The PDK used here is ASAP7 with modified .lib files: the timing, capacitance and power values were changed, while the .lef, .gds and wire RC files are unchanged. All results below are for the modified .lib, and differ from what the original PDK gives.

<file path="config.mk">
export PLATFORM = asap7
export DESIGN_NAME = priority_decoder
export DESIGN_NICKNAME = d
export VERILOG_FILES = /design/src/rtl/priority_decoder.sv
export SDC_FILE = /design/constraint.sdc
export NUM_CORES = 1
export LEC_CHECK = 0
export ABC_AREA = 1
export BUFFER_PORTS_ARGS = -buffer_cell BUFx2_ASAP7_75t_R
export CAP_MARGIN = 20
export CORE_MARGIN = 2
export CORE_UTILIZATION = 55
export CORNER = TC
export CTS_CLUSTER_DIAMETER = 5
export DETAILED_ROUTE_END_ITERATION = 12
export GPL_TIMING_DRIVEN = 1
export PLACE_DENSITY = 0.78
export SKIP_CTS_REPAIR_TIMING = 1
export SLEW_MARGIN = 5
export SYNTH_ARGS = -nofsm -noshare
export SYNTH_HDL_FRONTEND = slang
export SYNTH_SLANG_ARGS = --single-unit
export TC_NLDM_LIB_FILES = /design/modified/asap7sc7p5t_AO_RVT_TT_nldm_211120.lib /design/modified/asap7sc7p5t_INVBUF_RVT_TT_nldm_220122.lib /design/modified/asap7sc7p5t_OA_RVT_TT_nldm_211120.lib /design/modified/asap7sc7p5t_SIMPLE_RVT_TT_nldm_211120.lib /design/modified/asap7sc7p5t_SEQ_RVT_TT_nldm_220123.lib
export TNS_END_PERCENT = 30
</file>
<file path="constraint.sdc">
# times in ps, capacitances in fF
create_clock -name clk -period 850 [get_ports clk]
set_input_delay 127.5 -clock clk [delete_from_list [all_inputs] [get_ports clk]]
set_output_delay 127.5 -clock clk [all_outputs]
set_load 3 [all_outputs]
</file>
<file path="src/rtl/priority_decoder.sv">
`default_nettype none
// ============================================================================
// Module   : priority_decoder
// Function : Rebuilds a one-hot or thermometer vector from a bit index by
//            iterative shifting, with the start/ready/done handshake.
// Revision : 1.0 - initial release
// ============================================================================
module priority_decoder #(
    parameter int DATA_LEN   = 8,
    parameter int RESULT_LEN = 3
) (
    input  logic                  clk,
    input  logic                  rst,
    input  logic                  dut_start,
    output logic                  dut_ready,
    output logic                  dut_done,
    input  logic [RESULT_LEN-1:0] idx_in,
    input  logic                  zero_in,
    input  logic                  mode_in,
    output logic [DATA_LEN-1:0]   data_out,
    output logic                  err_f
);

    localparam logic [1:0] c_IDLE  = 2'd0;
    localparam logic [1:0] c_LOAD  = 2'd1;
    localparam logic [1:0] c_SHIFT = 2'd2;
    localparam logic [1:0] c_DONE  = 2'd3;

    // One extra bit so DATA_LEN itself is representable for the range check.
    localparam logic [RESULT_LEN:0] c_DATA_LEN = (RESULT_LEN + 1)'(DATA_LEN);
    localparam logic [DATA_LEN-1:0] c_ONE      = DATA_LEN'(1);

    logic [1:0]            r_state;
    logic [1:0]            w_state_next;
    logic [RESULT_LEN-1:0] r_idx;
    logic                  r_zero;
    logic                  r_mode;
    logic [DATA_LEN-1:0]   r_work;
    logic [DATA_LEN-1:0]   w_work_next;
    logic [RESULT_LEN-1:0] r_cnt;
    logic [RESULT_LEN-1:0] w_cnt_next;
    logic                  w_err;
    logic                  w_load_out;
    logic [DATA_LEN-1:0]   r_data_out;
    logic                  r_err;

    always_comb begin
        w_err        = ({1'b0, r_idx} >= c_DATA_LEN);
        w_cnt_next   = r_cnt + 1'b1;
        w_work_next  = r_work;
        w_state_next = r_state;
        w_load_out   = 1'b0;
        case (r_state)
            c_IDLE: begin
                if (dut_start) begin
                    w_state_next = c_LOAD;
                end
            end
            c_LOAD: begin
                w_work_next = c_ONE;
                if (r_zero || w_err || (r_idx == '0)) begin
                    w_state_next = c_DONE;
                    w_load_out   = 1'b1;
                end else begin
                    w_state_next = c_SHIFT;
                end
            end
            c_SHIFT: begin
                // Thermometer mode back-fills bit 0 on every shift.
                w_work_next = {r_work[DATA_LEN-2:0], 1'b0}
                            | {{(DATA_LEN-1){1'b0}}, r_mode};
                if (w_cnt_next == r_idx) begin
                    w_state_next = c_DONE;
                    w_load_out   = 1'b1;
                end
            end
            c_DONE: begin
                w_state_next = c_IDLE;
            end
            default: begin
                w_state_next = c_IDLE;
            end
        endcase
    end

    always_ff @(posedge clk) begin
        if (rst) begin
            r_state    <= c_IDLE;
            r_idx      <= '0;
            r_zero     <= 1'b0;
            r_mode     <= 1'b0;
            r_work     <= '0;
            r_cnt      <= '0;
            r_data_out <= '0;
            r_err      <= 1'b0;
        end else begin
            r_state <= w_state_next;
            r_work  <= w_work_next;
            if (r_state == c_IDLE && dut_start) begin
                r_idx  <= idx_in;
                r_zero <= zero_in;
                r_mode <= mode_in;
            end
            if (r_state == c_LOAD) begin
                r_cnt <= '0;
            end else if (r_state == c_SHIFT) begin
                r_cnt <= w_cnt_next;
            end
            // Zero flag outranks an out-of-range index.
            if (w_load_out) begin
                if (r_zero) begin
                    r_data_out <= '0;
                    r_err      <= 1'b0;
                end else if (w_err) begin
                    r_data_out <= '0;
                    r_err      <= 1'b1;
                end else begin
                    r_data_out <= w_work_next;
                    r_err      <= 1'b0;
                end
            end
        end
    end

    assign dut_ready = (r_state == c_IDLE);
    assign dut_done  = (r_state == c_DONE);
    assign data_out  = r_data_out;
    assign err_f     = r_err;

endmodule
`default_nettype wire

</file>
<file path="asap7_excerpts/config.mk">
# From asap7/config.mk (excerpt)
# The design's config.mk overrides what is set with ?=.
export DONT_USE_CELLS          = *x1p*_ASAP7* *xp*_ASAP7*
export DONT_USE_CELLS          += SDF* ICG*
export IO_PLACER_H             ?= M4
export IO_PLACER_V             ?= M5
export MIN_ROUTING_LAYER       ?= M2
export MIN_CLK_ROUTING_LAYER   ?= M4
export MAX_ROUTING_LAYER       ?= M7
</file>
<file path="asap7_excerpts/tech.lef">
# From asap7/lef/asap7_tech_1x_201209.lef (excerpt)
LAYER M2
  TYPE ROUTING ;
  DIRECTION HORIZONTAL ;
  WIDTH 0.018 ;
  PITCH 0.045 0.036 ;
END M2
LAYER M3
  TYPE ROUTING ;
  DIRECTION VERTICAL ;
  PITCH 0.036 ;
  WIDTH 0.018 ;
END M3
LAYER M4
  TYPE ROUTING ;
  DIRECTION HORIZONTAL ;
  PITCH 0.048 ;
  WIDTH 0.024 ;
END M4
LAYER M5
  TYPE ROUTING ;
  DIRECTION VERTICAL ;
  PITCH 0.048 ;
  WIDTH 0.024 ;
END M5
LAYER M6
  TYPE ROUTING ;
  DIRECTION HORIZONTAL ;
  PITCH 0.064 ;
  WIDTH 0.032 ;
END M6
LAYER M7
  TYPE ROUTING ;
  DIRECTION VERTICAL ;
  PITCH 0.064 ;
  WIDTH 0.032 ;
  TYPE ROUTING ;
  DIRECTION VERTICAL ;
END M7
# From asap7/lef/asap7sc7p5t_28_R_1x_220121a.lef (excerpt)
SITE asap7sc7p5t
  CLASS CORE ;
  SIZE 0.054 BY 0.270 ;
END asap7sc7p5t
</file>
<file path="asap7_excerpts/setRC.tcl">
# From asap7/setRC.tcl (excerpt)
# kohm/um and fF/um, for estimates until the routed wires are extracted.
set_layer_rc -layer M2 -resistance 4.62311E-02 -capacitance 1.84542E-01
set_layer_rc -layer M3 -resistance 3.63251E-02 -capacitance 1.53955E-01
set_layer_rc -layer M4 -resistance 2.03083E-02 -capacitance 1.89434E-01
set_layer_rc -layer M5 -resistance 1.93005E-02 -capacitance 1.71593E-01
set_layer_rc -layer M6 -resistance 1.18619E-02 -capacitance 1.76146E-01
set_layer_rc -layer M7 -resistance 1.25311E-02 -capacitance 1.47030E-01
set_wire_rc -signal -resistance 3.23151E-02 -capacitance 1.73323E-01
set_wire_rc -clock -resistance 5.13971E-02 -capacitance 1.44549E-01
</file>
<file path="asap7_excerpts/modified/cells.lib">
/* modified .lib: these are not the original PDK's values */
/* An excerpt, not the whole library; the values are the modified ones that the flow read. Cells:
   for some kinds of gate, the type with the most total area after synthesis (run 1). It also covers
   part of the worst setup path after layout (run 1). Delay tables are given for some arcs of that
   path, cut to the rows and columns near its slews and loads. Further tables are examples, with
   their first few index points only. Units and nominal conditions, the same in each file, are given
   once. Other cells, attributes and tables are omitted. */
/* /design/modified/asap7sc7p5t_AO_RVT_TT_nldm_211120.lib (modified) */
library (asap7sc7p5t_AO_RVT_TT_nldm_211120) {
  delay_model : table_lookup;
  capacitive_load_unit (1,ff);
  leakage_power_unit : "1pW";
  time_unit : "1ps";
  voltage_unit : "1V";
  input_threshold_pct_fall : 50;
  input_threshold_pct_rise : 50;
  nom_voltage : 0.7;
  output_threshold_pct_fall : 50;
  output_threshold_pct_rise : 50;
  slew_lower_threshold_pct_fall : 10;
  slew_lower_threshold_pct_rise : 10;
  slew_upper_threshold_pct_fall : 90;
  slew_upper_threshold_pct_rise : 90;
  lu_table_template (delay_template_7x7_x1) {
    variable_1 : input_net_transition;
    variable_2 : total_output_net_capacitance;
  }
  cell (AOI21x1_ASAP7_75t_R) {
    area : 0.11664;
    leakage_power () {
      value : 82.5234;
    }
    pin (Y) {
      direction : output;
      function : "(!A1 * !B) + (!A2 * !B)";
      timing () {
        related_pin : "A2";
        timing_sense : negative_unate;
        timing_type : combinational;
        cell_rise (delay_template_7x7_x1) {
          index_1 ("20, 40");
          index_2 ("0.36, 0.72, 1.44");
          values ( \
            "14.4642, 16.3749, 19.9169", \
            "18.1822, 20.5046, 24.7731" \
          );
        }
      }
    }
    pin (A1) {
      direction : input;
      capacitance : 0.990143;
      rise_capacitance : 0.977959;
      fall_capacitance : 0.990143;
    }
    pin (A2) {
      direction : input;
      capacitance : 0.857327;
      rise_capacitance : 0.857327;
      fall_capacitance : 0.856594;
    }
    pin (B) {
      direction : input;
      capacitance : 1.00959;
      rise_capacitance : 1.00959;
      fall_capacitance : 1.00784;
    }
  }
}
/* /design/modified/asap7sc7p5t_INVBUF_RVT_TT_nldm_220122.lib (modified) */
library (asap7sc7p5t_INVBUF_RVT_TT_nldm_211120) {
  lu_table_template (delay_template_7x7_x1) {
    variable_1 : input_net_transition;
    variable_2 : total_output_net_capacitance;
  }
  cell (BUFx2_ASAP7_75t_R) {
    area : 0.0729;
    leakage_power () {
      value : 151.433;
    }
    pin (Y) {
      direction : output;
      function : "A";
      timing () {
        related_pin : "A";
        timing_sense : positive_unate;
        timing_type : combinational;
        cell_rise (delay_template_7x7_x1) {
          index_1 ("5, 10, 20");
          index_2 ("1.44, 2.88, 5.76");
          values ( \
            "18.3388, 21.9293, 28.3994", \
            "20.2639, 23.7789, 30.3676", \
            "23.7622, 27.3011, 33.7426" \
          );
        }
      }
    }
    pin (A) {
      direction : input;
      capacitance : 0.438109;
      rise_capacitance : 0.438109;
      fall_capacitance : 0.438069;
    }
  }
  cell (INVx1_ASAP7_75t_R) {
    area : 0.04374;
    leakage_power () {
      value : 31.7185;
    }
    pin (Y) {
      direction : output;
      function : "!A";
      timing () {
        related_pin : "A";
        timing_sense : negative_unate;
        timing_type : combinational;
        cell_rise (delay_template_7x7_x1) {
          index_1 ("5, 10");
          index_2 ("0.72, 1.44, 2.88");
          values ( \
            "8.21951, 11.7111, 18.5348", \
            "10.3522, 13.8229, 20.6024" \
          );
        }
      }
    }
    pin (A) {
      direction : input;
      capacitance : 0.464946;
      rise_capacitance : 0.464946;
      fall_capacitance : 0.464735;
    }
  }
}
/* /design/modified/asap7sc7p5t_OA_RVT_TT_nldm_211120.lib (modified) */
library (asap7sc7p5t_OA_RVT_TT_nldm_211120) {
  lu_table_template (delay_template_7x7_x1) {
    variable_1 : input_net_transition;
    variable_2 : total_output_net_capacitance;
  }
  power_lut_template (power_template_7x7_x1) {
    variable_1 : input_transition_time;
    variable_2 : total_output_net_capacitance;
  }
  cell (OAI21x1_ASAP7_75t_R) {
    area : 0.11664;
    leakage_power () {
      value : 142.887;
    }
    pin (Y) {
      direction : output;
      function : "(!A1 * !A2) + (!B)";
      timing () {
        related_pin : "A2";
        timing_sense : negative_unate;
        timing_type : combinational;
        cell_fall (delay_template_7x7_x1) {
          index_1 ("10, 20, 40, 80, 160, 320");
          index_2 ("0.72, 1.44, 2.88");
          values ( \
            "11.987, 14.7478, 20.1859", \
            "14.566, 17.6825, 23.3866", \
            "18.4214, 22.186, 28.7879", \
            "23.4527, 28.4908, 36.7898", \
            "29.6965, 36.4197, 47.7428", \
            "36.9696, 46.2523, 61.6212" \
          );
        }
      }
      internal_power () {
        related_pin : "B";
        when : "(!A1 * A2)";
        rise_power (power_template_7x7_x1) {
          index_1 ("5, 10, 20");
          index_2 ("0.72, 1.44, 2.88");
          values ( \
            "0.187009, 0.189017, 0.192245", \
            "0.181562, 0.185199, 0.186522", \
            "0.179194, 0.180258, 0.184451" \
          );
        }
      }
    }
    pin (A1) {
      direction : input;
      capacitance : 0.734184;
      rise_capacitance : 0.734184;
      fall_capacitance : 0.724053;
    }
    pin (A2) {
      direction : input;
      capacitance : 0.628648;
      rise_capacitance : 0.628648;
      fall_capacitance : 0.628599;
    }
    pin (B) {
      direction : input;
      capacitance : 0.825455;
      rise_capacitance : 0.824043;
      fall_capacitance : 0.825455;
    }
  }
}
/* /design/modified/asap7sc7p5t_SIMPLE_RVT_TT_nldm_211120.lib (modified) */
library (asap7sc7p5t_SIMPLE_RVT_TT_nldm_211120) {
  lu_table_template (delay_template_7x7_x1) {
    variable_1 : input_net_transition;
    variable_2 : total_output_net_capacitance;
  }
  power_lut_template (power_template_7x7_x1) {
    variable_1 : input_transition_time;
    variable_2 : total_output_net_capacitance;
  }
  cell (AND2x2_ASAP7_75t_R) {
    area : 0.08748;
    leakage_power () {
      value : 134.807;
    }
    pin (Y) {
      direction : output;
      function : "(A * B)";
      timing () {
        related_pin : "A";
        timing_sense : positive_unate;
        timing_type : combinational;
        cell_rise (delay_template_7x7_x1) {
          index_1 ("5, 10");
          index_2 ("1.44, 2.88, 5.76");
          values ( \
            "28.2551, 33.4653, 42.5176", \
            "30.0164, 35.2109, 44.298" \
          );
        }
      }
      internal_power () {
        related_pin : "B";
        rise_power (power_template_7x7_x1) {
          index_1 ("5, 10, 20");
          index_2 ("1.44, 2.88, 5.76");
          values ( \
            "0.106809, 0.111645, 0.116596", \
            "0.104746, 0.109529, 0.114593", \
            "0.10103, 0.103806, 0.108223" \
          );
        }
      }
    }
    pin (A) {
      direction : input;
      capacitance : 0.357661;
      rise_capacitance : 0.357661;
      fall_capacitance : 0.347876;
    }
    pin (B) {
      direction : input;
      capacitance : 0.389478;
      rise_capacitance : 0.389258;
      fall_capacitance : 0.389478;
    }
  }
  cell (NAND2x1_ASAP7_75t_R) {
    area : 0.08748;
    leakage_power () {
      value : 52.9166;
    }
    pin (Y) {
      direction : output;
      function : "(!A) + (!B)";
      timing () {
        related_pin : "B";
        timing_sense : negative_unate;
        timing_type : combinational;
        cell_fall (delay_template_7x7_x1) {
          index_1 ("20, 40, 80");
          index_2 ("1.44, 2.88");
          values ( \
            "23.4648, 31.7648", \
            "30.2496, 41.4691", \
            "38.2843, 53.7365" \
          );
        }
      }
    }
    pin (A) {
      direction : input;
      capacitance : 0.851557;
      rise_capacitance : 0.851557;
      fall_capacitance : 0.820415;
    }
    pin (B) {
      direction : input;
      capacitance : 0.851685;
      rise_capacitance : 0.850405;
      fall_capacitance : 0.851685;
    }
  }
  cell (NOR2x1_ASAP7_75t_R) {
    area : 0.08748;
    leakage_power () {
      value : 53.3408;
    }
    pin (Y) {
      direction : output;
      function : "(!A * !B)";
    }
    pin (A) {
      direction : input;
      capacitance : 0.86117;
      rise_capacitance : 0.828819;
      fall_capacitance : 0.86117;
    }
    pin (B) {
      direction : input;
      capacitance : 0.874775;
      rise_capacitance : 0.874775;
      fall_capacitance : 0.872651;
    }
  }
  cell (NOR2x2_ASAP7_75t_R) {
    area : 0.1458;
    pin (Y) {
      direction : output;
      function : "(!A * !B)";
      timing () {
        related_pin : "B";
        timing_sense : negative_unate;
        timing_type : combinational;
        cell_rise (delay_template_7x7_x1) {
          index_1 ("40, 80");
          index_2 ("1.44, 2.88");
          values ( \
            "28.4809, 36.8923", \
            "36.2005, 47.7565" \
          );
        }
      }
    }
    pin (A) {
      direction : input;
      capacitance : 1.66048;
      rise_capacitance : 1.60187;
      fall_capacitance : 1.66048;
    }
    pin (B) {
      direction : input;
      capacitance : 1.76371;
      rise_capacitance : 1.76371;
      fall_capacitance : 1.75743;
    }
  }
  cell (OR4x1_ASAP7_75t_R) {
    area : 0.10206;
    leakage_power () {
      value : 58.6258;
    }
    pin (Y) {
      direction : output;
      function : "(A) + (B) + (C) + (D)";
      timing () {
        related_pin : "A";
        timing_sense : positive_unate;
        timing_type : combinational;
        cell_rise (delay_template_7x7_x1) {
          index_1 ("5, 10");
          index_2 ("0.72, 1.44, 2.88");
          values ( \
            "25.6433, 31.4682, 42.5319", \
            "28.8637, 34.6609, 45.7349" \
          );
        }
      }
    }
    pin (A) {
      direction : input;
      capacitance : 0.608098;
      rise_capacitance : 0.608098;
      fall_capacitance : 0.604348;
    }
    pin (B) {
      direction : input;
      capacitance : 0.562892;
      rise_capacitance : 0.551895;
      fall_capacitance : 0.562892;
    }
    pin (C) {
      direction : input;
      capacitance : 0.558733;
      rise_capacitance : 0.54777;
      fall_capacitance : 0.558733;
    }
    pin (D) {
      direction : input;
      capacitance : 0.578577;
      rise_capacitance : 0.565888;
      fall_capacitance : 0.578577;
    }
  }
  cell (TIELOx1_ASAP7_75t_R) {
    area : 0.04374;
    leakage_power () {
      value : 1.10925;
    }
    pin (L) {
      direction : output;
      function : "0";
    }
  }
  cell (XNOR2x1_ASAP7_75t_R) {
    area : 0.17496;
    leakage_power () {
      value : 290.435;
    }
    pin (Y) {
      direction : output;
      function : "(A * B) + (!A * !B)";
      timing () {
        related_pin : "A";
        timing_sense : positive_unate;
        timing_type : combinational;
        when : "B";
        cell_rise (delay_template_7x7_x1) {
          index_1 ("5, 10, 20");
          index_2 ("0.72, 1.44");
          values ( \
            "23.6348, 26.2992", \
            "25.395, 27.9422", \
            "29.2334, 31.7678" \
          );
        }
      }
    }
    pin (A) {
      direction : input;
      capacitance : 1.13967;
      rise_capacitance : 1.11477;
      fall_capacitance : 1.13967;
    }
    pin (B) {
      direction : input;
      capacitance : 1.13726;
      rise_capacitance : 1.12908;
      fall_capacitance : 1.13726;
    }
  }
}
/* /design/modified/asap7sc7p5t_SEQ_RVT_TT_nldm_220123.lib (modified) */
library (asap7sc7p5t_SEQ_RVT_TT_nldm_220123) {
  lu_table_template (delay_template_7x7) {
    variable_1 : input_net_transition;
    variable_2 : total_output_net_capacitance;
  }
  power_lut_template (passive_power_template_7x1) {
    variable_1 : input_transition_time;
  }
  cell (DFFHQNx1_ASAP7_75t_R) {
    area : 0.2916;
    leakage_power () {
      value : 209.061;
    }
    pin (QN) {
      direction : output;
      function : "IQN";
      timing () {
        related_pin : "CLK";
        timing_sense : non_unate;
        timing_type : rising_edge;
        cell_fall (delay_template_7x7) {
          index_1 ("40, 80");
          index_2 ("5.76, 11.52");
          values ( \
            "108.258, 135.515", \
            "118.487, 145.732" \
          );
        }
      }
    }
    pin (CLK) {
      direction : input;
      capacitance : 0.488978;
      rise_capacitance : 0.488701;
      fall_capacitance : 0.488978;
      internal_power () {
        when : "(!D * !QN)";
        fall_power (passive_power_template_7x1) {
          index_1 ("5, 10, 20");
          values ( \
            "0.424639, 0.4221, 0.417734" \
          );
        }
      }
    }
    pin (D) {
      direction : input;
      capacitance : 0.575587;
      rise_capacitance : 0.575587;
      fall_capacitance : 0.572377;
    }
    ff (IQN,IQNN) {
      clocked_on : "CLK";
      next_state : "!D";
    }
  }
}
</file>
The following results are with the modified .lib, not the original.
Cells and area after synthesis (run 1), for the excerpt's cell types
{"cell": "DFFHQNx1", "count": 26, "total_area_um2": 7.582}
{"cell": "OAI21x1", "count": 13, "total_area_um2": 1.516}
{"cell": "AND2x2", "count": 15, "total_area_um2": 1.312}
{"cell": "AOI21x1", "count": 11, "total_area_um2": 1.283}
{"cell": "INVx1", "count": 25, "total_area_um2": 1.094}
{"cell": "NAND2x1", "count": 12, "total_area_um2": 1.050}
{"cell": "NOR2x1", "count": 9, "total_area_um2": 0.787}
{"cell": "BUFx2", "count": 9, "total_area_um2": 0.656}
{"cell": "OR4x1", "count": 2, "total_area_um2": 0.204}
{"cell": "XNOR2x1", "count": 1, "total_area_um2": 0.175}
{"cell": "NOR2x2", "count": 1, "total_area_um2": 0.146}
{"cell": "TIELOx1", "count": 1, "total_area_um2": 0.044}
{"cell": "other types (9)", "count": 30, "total_area_um2": 3.339}
{"cell": "total", "count": 155, "total_area_um2": 19.187}

Slew, load and delay along the final worst setup path (run 1)
Loads are pin plus wire capacitance. Wire resistance can move a delay away from a plain table lookup.
{"block": "layout_path_start", "kind": "flip-flop to flip-flop", "launch_clock_arrival_ps": 51.8}
{"cell": "DFFHQNx1", "pins": "CLK to QN", "edge_in_out": "rise to fall", "input_wire_delay_ps": 0.0, "input_slew_ps": 45.5, "output_load_fF": 5.79, "cell_delay_ps": 109.6}
{"cell": "NOR2x2", "pins": "B to Y", "edge_in_out": "fall to rise", "input_wire_delay_ps": 0.4, "input_slew_ps": 72.1, "output_load_fF": 1.96, "cell_delay_ps": 38.6}
{"cell": "NAND2x1", "pins": "B to Y", "edge_in_out": "rise to fall", "input_wire_delay_ps": 0.2, "input_slew_ps": 47.8, "output_load_fF": 1.50, "cell_delay_ps": 32.3}
{"cell": "AOI21x1", "pins": "A2 to Y", "edge_in_out": "fall to rise", "input_wire_delay_ps": 0.1, "input_slew_ps": 38.1, "output_load_fF": 0.75, "cell_delay_ps": 20.3}
{"cell": "OAI21x1", "pins": "A2 to Y", "edge_in_out": "rise to fall", "input_wire_delay_ps": 0.1, "input_slew_ps": 21.5, "output_load_fF": 1.78, "cell_delay_ps": 19.3}
{"cell": "OAI21x1", "pins": "A2 to Y", "edge_in_out": "fall to rise", "input_wire_delay_ps": 0.1, "input_slew_ps": 26.5, "output_load_fF": 14.54, "cell_delay_ps": 90.4}
{"cell": "OAI21x1", "pins": "A2 to Y", "edge_in_out": "rise to fall", "input_wire_delay_ps": 2.3, "input_slew_ps": 180.3, "output_load_fF": 1.14, "cell_delay_ps": 34.7}
{"cell": "AOI21x1", "pins": "B to Y", "edge_in_out": "fall to rise", "input_wire_delay_ps": 0.1, "input_slew_ps": 46.7, "output_load_fF": 0.75, "cell_delay_ps": 23.6}
{"block": "layout_capture", "arrival_time_ps": 423.9, "t_required_ps": 883.3, "setup_slack_ps": 459.4}

The following results are with the modified .lib, not the original.
==> results.json, run 1 <==
{
  "io_pins": 19,
  "crit_end": "data_out[6]$_SDFFE_PP0P_",
  "fin_cells": 206,
  "setup_tns_ps": 0,
  "status": "finished, final reports clean",
  "dpl_cell_area_um2": 20.6,
  "wl_m2_um": 122,
  "htree_levels": 1,
  "numCtsBuffers": 3,
  "period_minus_slack_ps": 391,
  "die_x_um": 9.91,
  "netlist-cell-type-count": 21,
  "max_slew_margin": 0.437,
  "final_area_um2": 20.9,
  "start_kind": "flop",
  "synth_area_leaders": "DFFHQNx1, OAI21x1, AND2x2",
  "core.rowCount": 21,
  "yosys.area.top_type": "DFFHQNx1",
  "fin_util": 0.633,
  "final_cell_mix": "DFFHQNx1, INVx1, BUFx2",
  "ys_seq_area_frac": 0.395,
  "start_util": 0.580,
  "overflow": 0,
  "clkTransAtPathRegs_ps": 46,
  "place_ws_ps": 473,
  "maxCapViolations": 0,
  "viasPerCell": 5.57,
  "dr_wl_m4_um": 27,
  "hold_ws_ps": 85.0,
  "avgSynthCellArea_um2": 0.124,
  "synth-seq-cells": 26,
  "setup.worst_path.start": "r_cnt[1]$_SDFFE_PP0P_",
  "die-area_um2": 98.1,
  "post-route-period-util": 0.460,
  "cts.sinks": 26,
  "core-area_um2": 33.1,
  "grt_pass1_wl_um": 494,
  "clock.fmax_mhz": 2560,
  "critPathCaptureType": "flop",
  "worstPathRequired_ps": 883,
  "peakVddDrop_uv": 2160,
  "vias": 1148,
  "numPortBuffers": 17,
  "power_density_nw_per_um2": 3560,
  "worst_pin_slew_ps": 180,
  "syn-num-nets": 163,
  "grt_use_total": 0.0372,
  "wl_per_cell_um": 1.41,
  "wirelength_um": 290,
  "power_leakage_nw": 15.0,
  "power_mw": 0.0745,
  "grt_max_degree": 22,
  "worst_slack_ps": 459,
  "m3_length_um": 133,
  "worstHoldPathType": "flop to flop",
  "worstPathArrival_ps": 424,
  "final_common_cell": "DFFHQNx1",
  "grt_pass1_vias": 1133,
  "hold_viol": 0,
  "cts_tree": "built",
  "path_max_fanout": 16,
  "dieHeight_um": 9.91,
  "area_delta_synth_final_pct": 9.04,
  "synth.cell_area_um2": 19.2,
  "placed_cells": 202,
  "insertion_delay_ps": 53,
  "place.gp.congestion": 0.508,
  "clock-root-buffer": "BUFx2",
  "r2r_setup_slack_ps": 459,
  "critPathKind": "flop to flop",
  "drt_iter0_drc": 15,
  "slew_violations": 0,
  "timing.rr.end": "data_out[6]$_SDFFE_PP0P_",
  "postRouteAntennaNets": 0,
  "setup_viol": 0,
  "r2r_cells": 7,
  "drcViolationCount": 0,
  "netlist.area_leader.share": 0.395,
  "cts.path.max_buffers": 2,
  "worstReg2RegStart": "r_cnt[1]$_SDFFE_PP0P_",
  "hpwl_um": 235,
  "dr.pass1.iters": 2,
  "synthCells": 155,
  "clock_skew_ps": 4.93,
  "layout-drive-gt1-share": 0.274,
  "final_nets": 173,
  "yosysWarnings": 1,
  "rsz0062_at_grt": "no",
  "antenna_cells": 0
}
## cells in the mapped netlist
master / count
XNOR2x1: 1
BUFx6f: 3
NOR2x2: 1
NAND2x1: 12
BUFx2: 9
TIELOx1: 1
OAI21x1: 13
DFFHQNx1: 26
AO21x1: 7
OR4x1: 2
NOR2x1: 9
AND2x2: 15
AOI21x1: 11
AND3x1: 3
AO221x1: 1
AO22x1: 8
INVx1: 25
INVx2: 3
NAND2x2: 1
OA211x2: 3
XOR2x2: 1
## how the worst min path moves through the flow
stage | slack [ps] | cells past startpoint | to | startpoint
final | 85 | 3 | data_out[4]$_SDFFE_PP0P_ | data_out[4]$_SDFFE_PP0P_
after global routing | 86 | 2 | r_work[0]$_SDFF_PP0_ | rst
after floorplan | 92 | 3 | data_out[6]$_SDFFE_PP0P_ | data_out[6]$_SDFFE_PP0P_
after detailed placement | 87 | 3 | data_out[3]$_SDFFE_PP0P_ | data_out[3]$_SDFFE_PP0P_
after CTS | 86 | 3 | data_out[3]$_SDFFE_PP0P_ | data_out[3]$_SDFFE_PP0P_
after global placement | 85 | 3 | data_out[7]$_SDFFE_PP0P_ | data_out[7]$_SDFFE_PP0P_
## power breakdown
group,internal (mW),switching [mW]
registers,0.0320,0.00315
clock network,0.00520,0.0104
logic,0.00796,0.0157
total,0.0452,0.0293
## worst max-delay path, stage by stage (launching register included)
cell      delay [ps]
DFFHQNx1         110
NOR2x2            39
NAND2x1           32
AOI21x1           20
OAI21x1           19
OAI21x1           90
OAI21x1           35
AOI21x1           24
## cells by family after synthesis
kind of cell / synth area share
XOR/XNOR: 0.0175
AND/OR/NAND/NOR: 0.204
other: 0.00228
flip-flops: 0.395
AO/OA/AOI/OAI: 0.258
buffers and inverters: 0.123
## state kept, by name (all words and copies together) (netlist names)
signal and flops:
r_state 2, r_idx 3, r_work 8, r_zero 1
data_out 8, r_mode 1, r_cnt 3
## routing by layer
layer	global-route usage	share of wire
M2	0.0877	0.42
M3	0.0674	0.46
M5	0.00750	0.021
M4	0.0193	0.093
M6	0	0
M7	0	0
## final cells by class
cell class	instances	area, um^2
Multi-Input combinational cell	88	9.20
Inverter	28	1.27
Tap cell	42	1.22
Timing Repair Buffer	17	1.24
Clock buffer	4	0.365
Tie cell	1	0.0437
Fill cell	204	12.1
Sequential cell	26	7.58
Note: power is estimated with default switching activity, not from simulation.
==> run 2: changes to the inputs <==
- ABC_AREA: 1 -> 0
- CORE_UTILIZATION: 55 -> 52
- PLACE_DENSITY: 0.78 -> 0.77
- clock period: 850 -> 310 ps (I/O delays scaled with it)
The following results are with the modified .lib, not the original.
==> results.json, run 2 <==
{
  "ys_seq_area_frac": 0.369,
  "wl_m2_um": 134,
  "violations": "negative setup slack",
  "slew_violations": 0,
  "postRouteAntennaNets": 0,
  "worst_pin_slew_ps": 75.1,
  "synth_commonest_cells": "DFFHQNx1, INVx1, BUFx2",
  "fin_cells": 233,
  "synthCells": 165,
  "period_minus_slack_ps": 355,
  "rsz0062_at_grt": "yes",
  "r2r_setup_slack_ps": -45,
  "wl_per_cell_um": 1.56,
  "die_x_um": 10.3,
  "final_cell_mix": "DFFHQNx1, BUFx2, INVx1",
  "crit_chain": "XOR2x2, AND4x1, OA31x2, BUFx3, NOR2x2, OAI21x1",
  "htree_levels": 1,
  "placed_cells": 227,
  "clkTransAtPathRegs_ps": 52,
  "worstHoldPathType": "primary input to flop",
  "ys.flop_type": "DFFHQNx1",
  "fillers": 186,
  "yosys.area.top_type": "DFFHQNx1",
  "overflow": 0,
  "layout-drive-gt1-share": 0.476,
  "dieHeight_um": 10.3,
  "drt_iter0_drc": 31,
  "numPortBuffers": 17,
  "hold_path_end": "r_work[3]$_SDFF_PP0_",
  "hold_ws_ps": 15.9,
  "wirelength_um": 364,
  "synth.most_common_cell": "DFFHQNx1",
  "cts.path.max_buffers": 2,
  "status": "finished with violations",
  "r2r_cells": 6,
  "hold_viol": 0,
  "clock.fmax_mhz": 2820,
  "critPathCaptureType": "flop",
  "setup_viol": 9,
  "multiInputGateArea_um2": 10.9,
  "cts_tree": "built",
  "netlist.area_leader.share": 0.369,
  "synth.cell_area_um2": 20.5,
  "die-area_um2": 106,
  "final_nets": 198,
  "async_flop_share": 0,
  "dr_wl_m4_um": 27,
  "clock_skew_ps": 6.60,
  "hpwl_um": 289,
  "final_common_cell": "DFFHQNx1",
  "grt_pass1_vias": 1333,
  "start_kind": "flop",
  "synth_area_leaders": "DFFHQNx1, OA211x2, NOR2x1",
  "maxCapViolations": 0,
  "final-seq-area_um2": 7.58,
  "worstPathRequired_ps": 345,
  "post-route-period-util": 1.14,
  "timing.rr.end": "data_out[7]$_SDFFE_PP0P_",
  "worst_slack_ps": -44.6,
  "insertion_delay_ps": 56,
  "place.gp.congestion": 0.482,
  "worstReg2RegStart": "r_cnt[2]$_SDFFE_PP0P_",
  "syn-num-nets": 173,
  "grt_max_degree": 20,
  "vias": 1430,
  "worstHoldStart": "rst",
  "core.rowCount": 22,
  "worst-path-buf-inv": 1,
  "clock-root-buffer": "BUFx2",
  "viasPerCell": 6.14,
  "max_slew_margin": 0.765,
  "grt_pass1_wl_um": 597,
  "place_ws_ps": -36.4,
  "avgSynthCellArea_um2": 0.125,
  "slowest_stage": "DFFHQNx1",
  "synth-seq-cells": 26,
  "power_density_nw_per_um2": 12400,
  "worstPathArrival_ps": 390,
  "start_util": 0.557,
  "cp_top_family": "flip-flops",
  "peakVddDrop_uv": 4030,
  "path_max_fanout": 8,
  "netlist-cell-type-count": 30,
  "antenna_cells": 0,
  "worst-path-stages": 6,
  "yosysWarnings": 1,
  "critPathKind": "flop to flop",
  "core-area_um2": 36.9,
  "cpPeakStageDelay_ps": 93,
  "m3_length_um": 194,
  "power_leakage_nw": 21.7,
  "cts.sinks": 26,
  "io_pins": 19,
  "dr.pass1.iters": 3,
  "numCtsBuffers": 3,
  "drcViolationCount": 0,
  "area_delta_synth_final_pct": 18.6,
  "grt_use_total": 0.0414,
  "hold_path_depth": 2
}
-- run 2: kinds of logic (layout without fill, tap and decap cells) --
logic type	Yosys count	after routing	share of synthesized area
AO/OA/AOI/OAI	46	46	0.250
XOR/XNOR	5	5	0.0397
buffers and inverters	35	59	0.103
flip-flops	26	26	0.369
other	1	1	0.00213
AND/OR/NAND/NOR	52	52	0.236
-- run 2: worst max path at each step --
| stage | from | endpoint |
|---|---|---|
| final | r_cnt[2]$_SDFFE_PP0P_ | data_out[7]$_SDFFE_PP0P_ |
| after CTS | r_idx[2]$_SDFFE_PP0P_ | data_out[7]$_SDFFE_PP0P_ |
| after detailed placement | r_idx[2]$_SDFFE_PP0P_ | data_out[3]$_SDFFE_PP0P_ |
| after floorplan | r_cnt[2]$_SDFFE_PP0P_ | data_out[0]$_SDFFE_PP0P_ |
| after global routing | r_cnt[2]$_SDFFE_PP0P_ | data_out[7]$_SDFFE_PP0P_ |
| after global placement | r_idx[2]$_SDFFE_PP0P_ | data_out[3]$_SDFFE_PP0P_ |
-- run 2: layout make-up --
type / instances / area share
multi-input combinational: 103 / 0.446
clock buffer: 4 / 0.0269
sequential: 26 / 0.311
tap: 44 / 0.0527
tie: 1 / 0.00180
timing repair buffer: 36 / 0.127
inverter: 19 / 0.0347
-- run 2: where the power goes --
group / switching (mW) / internal [mW] / total (mW)
Sequential: 0.0106 / 0.0917 / 0.102
Clock: 0.0315 / 0.0323 / 0.0639
Combinational: 0.0695 / 0.0653 / 0.135
Total: 0.112 / 0.189 / 0.301
-- run 2: worst reg2reg max path: stages (launching register included) --
cell and delay [ps]:
DFFHQNx1 93, XOR2x2 53, AND4x1 49, OA31x2 56
BUFx3 28, NOR2x2 30, OAI21x1 25
-- run 2: routing by layer --
metal	part of all wire	global-route usage	vias up
M7	0	0	-
M6	0	0	0
M5	0.022	0.00649	0
M4	0.074	0.0182	15
M3	0.53	0.0934	61
M2	0.37	0.0803	761
M1	-	-	593
-- run 2: through the flow --
stage,cell area [um^2],setup TNS [ps],utilization,power [mW]
after CTS,24.0,-363,0.651,0.296
after global placement,23.3,-231,0.633,0.232
after detailed placement,23.3,-284,0.633,0.234
after global routing,24.4,-369,0.660,0.312
final,24.4,-304,0.660,0.301
after floorplan,20.5,-221,-,0.206
==> run 3: changes to the inputs <==
- PLACE_DENSITY: 0.77 -> 0.75
The following results are with the modified .lib, not the original.
==> results.json, run 3 (same netlist as run 2, synthesis figures left out) <==
{
  "numPortBuffers": 17,
  "worstPathArrival_ps": 387,
  "hold_ws_ps": 19.7,
  "fillers": 223,
  "critPathCaptureType": "flop",
  "slew_violations": 0,
  "worst_pin_slew_ps": 81.5,
  "htree_levels": 1,
  "max_slew_margin": 0.745,
  "worstReg2RegStart": "r_cnt[1]$_SDFFE_PP0P_",
  "crit_chain": "XNOR2x2, AND4x2, OA31x2, OR4x2, OAI21x1",
  "drt_iter0_drc": 50,
  "violations": "negative setup slack",
  "clkTransAtPathRegs_ps": 47,
  "clock_skew_ps": 5.46,
  "peakVddDrop_uv": 2720,
  "io_pins": 19,
  "grt_pass1_vias": 1377,
  "antenna_cells": 0,
  "grt_use_total": 0.0443,
  "dr.pass1.iters": 4,
  "cpPeakStageDelay_ps": 95,
  "maxCapViolations": 0,
  "core.rowCount": 22,
  "seq_power_share": 0.364,
  "place.gp.congestion": 0.495,
  "overflow": 0,
  "timing.rr.end": "data_out[0]$_SDFFE_PP0P_",
  "cts.path.max_buffers": 2,
  "crit_end": "data_out[0]$_SDFFE_PP0P_",
  "dieHeight_um": 10.3,
  "final_cell_mix": "DFFHQNx1, BUFx3, BUFx2",
  "final_nets": 202,
  "hold_viol": 0,
  "layout-drive-gt1-share": 0.490,
  "slowest_stage": "DFFHQNx1",
  "area_delta_synth_final_pct": 19.3,
  "core-area_um2": 36.9,
  "postRouteAntennaNets": 0,
  "critPathKind": "flop to flop",
  "vias": 1440,
  "hpwl_um": 292,
  "insertion_delay_ps": 54,
  "status": "finished with violations",
  "m3_length_um": 196,
  "drcViolationCount": 0,
  "final_common_cell": "DFFHQNx1",
  "wl_per_cell_um": 1.61,
  "die_x_um": 10.3,
  "power_leakage_nw": 21.8,
  "post-route-period-util": 1.14,
  "cts_tree": "built",
  "power_density_nw_per_um2": 11400,
  "routed.top_layer": "M5",
  "dr_wl_m4_um": 20,
  "period_minus_slack_ps": 353,
  "start_kind": "flop",
  "cts.sinks": 26,
  "r2r_setup_slack_ps": -43,
  "setup_tns_ps": -322,
  "worstPathRequired_ps": 345,
  "path_max_fanout": 7,
  "viasPerCell": 6.10,
  "wirelength_um": 380,
  "die-area_um2": 106,
  "grt_max_degree": 20,
  "clock-root-buffer": "BUFx2",
  "start_util": 0.557,
  "sw_frac_of_total": 0.398,
  "clock.fmax_mhz": 2830,
  "numCtsBuffers": 3,
  "clockPowerShare": 0.132,
  "rsz0062_at_grt": "yes",
  "worstHoldPathType": "primary input to flop",
  "setup.worst_path.start": "r_cnt[1]$_SDFFE_PP0P_",
  "internal_power_mw": 0.169,
  "p_switching_mw": 0.111,
  "pwr-share-comb": 0.504,
  "worst_slack_ps": -42.8,
  "grt_pass1_wl_um": 634,
  "setup_viol": 9,
  "r2r_cells": 5,
  "wl_m2_um": 147
}
-- run 3: worst max-delay path: cells and delay by family, from the launching register on --
family                    cells  cell delay (ps)
and+or+nand+nor               2              119
DFF                           1               95
AOI/OAI and AO/OA             2               64
xor gates and xnor gates      1               54
-- run 3: layout make-up --
cell class                      count  area (um^2)  area share
Multi-Input combinational cell    103         11.0       0.450
Inverter                           19        0.846      0.0345
Clock buffer                        3        0.219     0.00892
Tap cell                           44         1.28      0.0523
Tie cell                            1       0.0437     0.00178
Sequential cell                    26         7.58       0.309
Timing Repair Buffer               40         3.50       0.143
-- run 3: stage by stage --
step | worst slack [ps] | cells | instance area [um^2] | util | total power [mW]
3_3_place_gp | -26.9 | 230 | 23.6 | 0.640 | 0.236
6_report | -42.8 | 236 | 24.5 | 0.664 | 0.280
3_5_place_dp | -35.2 | 230 | 23.6 | 0.640 | 0.238
2_1_floorplan | -27.7 | 165 | 20.5 | - | 0.206
5_1_grt | -49.1 | 236 | 24.5 | 0.664 | 0.292
4_1_cts | -46.8 | 233 | 23.8 | 0.646 | 0.273
-- run 3: worst min path at each step --
stage	startpoint	end	slack, ps	cells after the start
after global placement	rst	r_work[3]$_SDFF_PP0_	88	2
final	rst	r_work[2]$_SDFF_PP0_	20	2
after floorplan	rst	data_out[0]$_SDFFE_PP0P_	70	2
after detailed placement	rst	r_work[2]$_SDFF_PP0_	88	2
after CTS	rst	r_work[2]$_SDFF_PP0_	18	2
after global routing	rst	r_work[2]$_SDFF_PP0_	18	2
-- run 3: power by group through the flow --
| stage | registers, mW | clock network [mW] | logic [mW] |
|---|---|---|---|
| floorplan | 0.105 | 0 | 0.101 |
| global placement | 0.105 | 0 | 0.131 |
| detailed placement | 0.105 | 0 | 0.132 |
| CTS | 0.102 | 0.0377 | 0.133 |
| global route | 0.103 | 0.0402 | 0.148 |
| finish | 0.102 | 0.0369 | 0.141 |
-- run 3: per-layer routing --
metal	global-route usage	vias up
M4	0.0104	18
M2	0.0900	766
M5	0.0168	0
M7	0	-
M3	0.0957	57
M6	0	0
M1	-	599
